### config.mk
export PLATFORM = ihp-sg13g2
export DESIGN_NAME = div_unit
export DESIGN_NICKNAME = d
export VERILOG_FILES = /design/src/rtl/div_unit.sv
export SDC_FILE = /design/constraint.sdc
export NUM_CORES = 1
export LEC_CHECK = 0
export BUFFER_PORTS_ARGS = -buffer_cell sg13g2_buf_2
export CORE_ASPECT_RATIO = 0.6
export CORE_MARGIN = 22
export CORE_UTILIZATION = 31
export CTS_CLUSTER_SIZE = 6
export DETAILED_ROUTE_END_ITERATION = 8
export SKIP_CTS_REPAIR_TIMING = 1
export SYNTH_ARGS = -nofsm -noshare
export SYNTH_HDL_FRONTEND = slang
export SYNTH_SLANG_ARGS = --single-unit
### constraint.sdc
create_clock -name clk -period 7.2 [get_ports clk]
set_input_delay 0.36 -clock clk [delete_from_list [all_inputs] [get_ports clk]]
set_output_delay 0.36 -clock clk [all_outputs]
set_load 0.01 [all_outputs]
### src/rtl/div_unit.sv
// Iterative radix-2 restoring divider for the RV32M divide group
// (DIV, DIVU, REM, REMU). One operation in flight; the result is
// returned with the ROB tag captured at acceptance.
//
// state | meaning
// ------+---------------------------------------------------------------
// IDLE  | waiting for div_start; fast-path cases are resolved here
// CALC  | one quotient bit per cycle, r_cnt runs 0..31
// DONE  | div_o_valid strobe for one cycle, then back to IDLE
module div_unit #(
   parameter int ROB_IDX_W = 3,
   parameter int XLEN      = 32
) (
   input  logic                 clk,
   input  logic                 rst,
   input  logic                 div_start,
   input  logic [2:0]           funct3,
   input  logic [XLEN-1:0]      rs1_data,
   input  logic [XLEN-1:0]      rs2_data,
   input  logic [ROB_IDX_W-1:0] exe_rob_idx,
   input  logic                 flush,
   output logic                 div_busy,
   output logic [XLEN-1:0]      div_out,
   output logic [ROB_IDX_W-1:0] div_rob_idx,
   output logic                 div_o_valid
);

   typedef enum logic [1:0] {
      S_IDLE = 2'd0,
      S_CALC = 2'd1,
      S_DONE = 2'd2
   } state_t;

   state_t                r_state;
   state_t                w_state_nxt;

   logic [4:0]            r_cnt;
   logic [XLEN-1:0]       r_quo;
   logic [XLEN-1:0]       r_rem;
   logic [XLEN-1:0]       r_dvsr;
   logic                  r_neg_q;
   logic                  r_neg_r;
   logic                  r_is_rem;
   logic                  r_is_signed;
   logic [ROB_IDX_W-1:0]  r_tag;
   logic [XLEN-1:0]       r_out;
   logic [ROB_IDX_W-1:0]  r_out_tag;

   logic                  w_accept;
   logic                  w_signed;
   logic                  w_a_neg;
   logic                  w_b_neg;
   logic [XLEN-1:0]       w_a_mag;
   logic [XLEN-1:0]       w_b_mag;
   logic                  w_fast;
   logic [XLEN-1:0]       w_fast_val;

   logic [XLEN:0]         w_shift;
   logic [XLEN:0]         w_trial;
   logic [XLEN-1:0]       w_rem_nxt;
   logic [XLEN-1:0]       w_quo_nxt;
   logic [XLEN-1:0]       w_raw;
   logic                  w_neg_res;
   logic [XLEN-1:0]       w_result;
   logic                  w_last;

   // Acceptance and operand preparation: magnitudes for signed ops.
   always_comb begin
      w_accept = (r_state == S_IDLE) && div_start && !flush;
      w_signed = !funct3[0];
      w_a_neg  = w_signed && rs1_data[XLEN-1];
      w_b_neg  = w_signed && rs2_data[XLEN-1];
      w_a_mag  = w_a_neg ? (~rs1_data + {{(XLEN-1){1'b0}}, 1'b1}) : rs1_data;
      w_b_mag  = w_b_neg ? (~rs2_data + {{(XLEN-1){1'b0}}, 1'b1}) : rs2_data;
   end

   // Fast-path detection: non-divide funct3, divide by zero, signed overflow.
   always_comb begin
      w_fast     = 1'b1;
      w_fast_val = '0;
      if (!funct3[2]) begin
         w_fast_val = '0;
      end else if (rs2_data == '0) begin
         w_fast_val = funct3[1] ? rs1_data : '1;
      end else if (w_signed && (rs1_data == {1'b1, {(XLEN-1){1'b0}}}) &&
                   (rs2_data == '1)) begin
         w_fast_val = funct3[1] ? '0 : {1'b1, {(XLEN-1){1'b0}}};
      end else begin
         w_fast = 1'b0;
      end
   end

   // One restoring step; the trial is one bit wider so that a partial
   // remainder above 2^31 (unsigned ops) still compares correctly.
   always_comb begin
      w_shift   = {r_rem, r_quo[XLEN-1]};
      w_trial   = w_shift - {1'b0, r_dvsr};
      w_rem_nxt = w_trial[XLEN] ? w_shift[XLEN-1:0] : w_trial[XLEN-1:0];
      w_quo_nxt = {r_quo[XLEN-2:0], ~w_trial[XLEN]};
      w_raw     = r_is_rem ? w_rem_nxt : w_quo_nxt;
      w_neg_res = r_is_signed && (r_is_rem ? r_neg_r : r_neg_q);
      w_result  = w_neg_res ? (~w_raw + {{(XLEN-1){1'b0}}, 1'b1}) : w_raw;
      w_last    = (r_cnt == 5'd31);
   end

   // State register.
   always_ff @(posedge clk) begin
      if (rst) begin
         r_state <= S_IDLE;
      end else begin
         r_state <= w_state_nxt;
      end
   end

   // Next-state logic; flush overrides every transition.
   always_comb begin
      w_state_nxt = r_state;
      case (r_state)
         S_IDLE: begin
            if (w_accept) begin
               w_state_nxt = w_fast ? S_DONE : S_CALC;
            end
         end
         S_CALC: begin
            if (w_last) begin
               w_state_nxt = S_DONE;
            end
         end
         S_DONE: begin
            w_state_nxt = S_IDLE;
         end
         default: begin
            w_state_nxt = S_IDLE;
         end
      endcase
      if (flush) begin
         w_state_nxt = S_IDLE;
      end
   end

   // Outputs: strobe suppressed under flush, result registers held.
   always_comb begin
      div_busy    = (r_state != S_IDLE);
      div_o_valid = (r_state == S_DONE) && !flush;
      div_out     = r_out;
      div_rob_idx = r_out_tag;
   end

   // Datapath: operand capture, iteration, result write on entry to DONE.
   always_ff @(posedge clk) begin
      if (rst) begin
         r_cnt       <= '0;
         r_quo       <= '0;
         r_rem       <= '0;
         r_dvsr      <= '0;
         r_neg_q     <= 1'b0;
         r_neg_r     <= 1'b0;
         r_is_rem    <= 1'b0;
         r_is_signed <= 1'b0;
         r_tag       <= '0;
         r_out       <= '0;
         r_out_tag   <= '0;
      end else if (w_accept) begin
         r_cnt       <= '0;
         r_quo       <= w_a_mag;
         r_rem       <= '0;
         r_dvsr      <= w_b_mag;
         r_neg_q     <= rs1_data[XLEN-1] ^ rs2_data[XLEN-1];
         r_neg_r     <= rs1_data[XLEN-1];
         r_is_rem    <= funct3[1];
         r_is_signed <= w_signed;
         r_tag       <= exe_rob_idx;
         if (w_fast) begin
            r_out     <= w_fast_val;
            r_out_tag <= exe_rob_idx;
         end
      end else if ((r_state == S_CALC) && !flush) begin
         r_cnt <= r_cnt + 5'd1;
         r_quo <= w_quo_nxt;
         r_rem <= w_rem_nxt;
         if (w_last) begin
            r_out     <= w_result;
            r_out_tag <= r_tag;
         end
      end
   end

endmodule

==> impl_results.md <==
- Status: finished, violations left
- Violated checks: max-fanout violations
- I/O pin count: 111
- Crit path DAT: 4.69 ns
- Worst Hold Depth: 2
- Distinct cells, synth: 40
- Final worst slack: about 2.7 ns
- Vias: 14020
- First-pass GRT wire length: between 90000 and 100000 um
- Reg2reg setup slack: roughly 2.7 ns
- Final antenna-violating net count: 0
- Synth area leaders: dfrbpq_1, nor2_1, a21oi_1
- Hold Crit Start: flush
- Largest net degree at the start of global routing: 17
- Synth Instances: between 1500 and 2000
- GRT overflow: 0
- Ys flop type: dfrbpq_1
- Sequential share of the synthesized area: 28.51%
- Routed vias/inst: roughly 6.4
- Max FO, Critical Path: 8
- Hold Path Sink: r_state[0]$_SDFFE_PP0P_
- F_max: between 200 and 250 MHz
- Die X-Extent: 410.0 um
- Maximum root-to-sink buffer count: 3
- CTS root buffer: buf_16
- Wire length per cell: approximately 30 um
- Pre-Repair DR Iteration Count: 5
- Clock latency on the worst-skew pair: approximately 0.30 ns
- # Taps: 0
- Core area: a little under 80000 um^2
- Placed Instances: 2122
- Relative slew slack: between 50 and 60%
- Reg2reg start: r_rem[5]$_SDFFE_PP0P_
- Power Density: between 100 and 150 nW/um^2
- DP Worst Slack: ~2.8 ns
- Register bit total from synthesis: ~150
- DRC: 0
- Worst setup SP type: flop
- Starting density of the core: a little under a third
- Synth top area share: roughly 29%
- Die outline area: around 110000 um^2
- Finished Layout Cells: 2186
- # rows: between 50 and 60
- Tcrit/Tclk final: between 60% and 70%
- RSZ-0062 raised after global routing: false
- Max-fanout violation count: 1
- Setup CP Type: flop to flop
- Area leader, netlist: dfrbpq_1
- Worst R2R Path Depth: 19
- Final net count: about 2200
- Critical Path RT: around 7.4 ns
- Number of max-cap violations: 0
- Slew @ Worst Pin: between 1 and 1.5 ns
- CTS Sinks: 145
- CTS tree: done
- HP Class: primary input to flop
- Initial DRC count: slightly below 900
- Leak Pwr: about 3300 nW
- Final min period: 4.518 ns
- CTS Buf Count: between 40 and 50
- Max VDD drop: roughly 4.1 mV
- Reg2reg end: div_out[30]$_SDFFE_PP0P_
- H-tree depth: 5
- Die H: roughly 260 um
- Setup TNS: 0 ns
- Final Max Tran Viols: 0
- Clk slew on worst S/H paths: 0.02 ns
- Diodes inserted: 0
- Placer congestion estimate: approximately 0.53
- Final setup viols: 0
- Hpwl dp: ~53000 um
- Endpoints failing hold: 0
- Final wirelength: ~66000 um
- Vias in the first global route: between 10000 and 15000
- Crit end category: flop
- Initial antenna violation count: 0
- Overall routing resource usage: between 7 and 8%
- PortBufs: 110
- Area grow syn2layout: 11.43%
- Clock skew: roughly 0.009 ns
- Synthesized area per cell: 12.71 um^2
- Fraction of layout cells with a size suffix above 1: under 10%
- Synthesized area: 24910 um^2
- Synth warn: 1
[logic make-up after synthesis]
kind of cell,after synthesis,share of synthesized area (%)
simple gates,942,33.82
compound gates,398,15.91
buf+inv,313,11.98
flops,145,28.51
xor+xnor,136,7.924
mux,25,1.821
other cells,1,0.02913
[metal layers]
| metal | up-vias | GRT usage (%) | wire [um] |
|---|---|---|---|
| Metal2 | 6423 | 17.37 | 30370 |
| Metal5 | - | 0 | 165 |
| Metal1 | 6989 | - | - |
| Metal4 | 22 | 0.2790 | 3208 |
| Metal3 | 587 | 14.07 | 32010 |
[cell type report]
cell class / count / area [um^2]
Multi-Input combinational cell: 1501 / 14820
Tie cell: 145 / 1052
Fill cell: 5181 / 51040
Inverter: 66 / 361.1
Clock buffer: 49 / 2223
Sequential cell: 145 / 7103
Clock inverter: 15 / 81.65
Timing Repair Buffer: 265 / 2123
[where the power goes]
part	switching (mW)	total [mW]	internal, mW
Clock	0.387	1.38	0.991
Combinational	0.229	0.363	0.133
Sequential	0.0224	1.16	1.13
[cells in the final DEF (no fill, tap or decap), drive strengths merged, types with 26 or more instances in the layout]
cell type / n
inv: 81
nand2: 181
nand3: 35
nor2: 270
nand4: 43
a22oi: 35
buf: 314
o21ai: 127
a21o: 26
tiehi: 145
nor3: 106
xnor2: 96
nor2b: 41
a221oi: 31
and2: 42
a21oi: 179
xor2: 40
nand2b: 72
dfrbpq: 145
nor4: 44
[synth_stat cells, types with 10 or more instances]
| cell | n |
|---|---|
| nor2_1 | 268 |
| mux2_1 | 25 |
| nor4_1 | 36 |
| xnor2_1 | 96 |
| buf_4 | 28 |
| nand4_1 | 43 |
| inv_1 | 65 |
| nand3_1 | 35 |
| and3_1 | 18 |
| or4_1 | 16 |
| and2_1 | 42 |
| nor3_1 | 98 |
| buf_1 | 145 |
| buf_2 | 49 |
| xor2_1 | 40 |
| a221oi_1 | 31 |
| buf_8 | 19 |
| nand3b_1 | 23 |
| nand2_1 | 181 |
| a21oi_1 | 174 |
| nor2b_1 | 39 |
| dfrbpq_1 | 145 |
| a22oi_1 | 35 |
| o21ai_1 | 127 |
| or3_1 | 14 |
| or2_1 | 25 |
| a21o_1 | 26 |
| nand2b_1 | 67 |
| and4_1 | 10 |
[registers in the layout, summed over array words and instances (netlist names), 2 cells and up]
register / count
div_out: 32
r_dvsr: 32
r_quo: 32
r_rem: 32
r_cnt: 5
div_rob_idx: 3
r_tag: 3
r_state: 2
[metrics by stage]
stage	util, %	total power, mW	hold slack (ns)	cell area [um^2]
final	35.23	2.900	0.2151	27760
after global placement	32.30	1.506	0.2894	25460
after floorplan	-	1.436	0.2778	25960
after global routing	35.23	2.984	0.1871	27760
after CTS	35.23	2.893	0.1689	27760
after detailed placement	32.30	1.514	0.2867	25460
[worst max-delay path by stage]
stage                                       from                       end  slack (ns)  depth (start not counted)
after floorplan            r_rem[7]$_SDFFE_PP0P_  div_out[31]$_SDFFE_PP0P_        4.39                         21
after global placement     r_rem[4]$_SDFFE_PP0P_  div_out[30]$_SDFFE_PP0P_        3.08                         20
after detailed placement  r_quo[31]$_SDFFE_PP0P_  div_out[31]$_SDFFE_PP0P_        2.84                         19
after CTS                 r_quo[31]$_SDFFE_PP0P_  div_out[30]$_SDFFE_PP0P_        2.84                         19
after global routing       r_rem[4]$_SDFFE_PP0P_  div_out[31]$_SDFFE_PP0P_        2.37                         19
final                      r_rem[5]$_SDFFE_PP0P_  div_out[30]$_SDFFE_PP0P_        2.68                         19
[critical path, cell delays in order (launching register included)]
cell,delay [ns]
dfrbpq_1,0.23
nand2b_2,0.16
a221oi_1,0.21
a21oi_2,0.19
nor2_2,0.21
nand4_1,0.24
a221oi_1,0.50
buf_1,0.30
buf_1,0.20
buf_1,0.19
nand3b_1,0.12
and3_1,0.16
nand4_1,0.30
or4_1,0.37
buf_1,0.21
nor3_2,0.14
buf_1,0.21
nand4_1,0.19
mux2_1,0.16
o21ai_1,0.08
(Power assumes the default switching activity.)
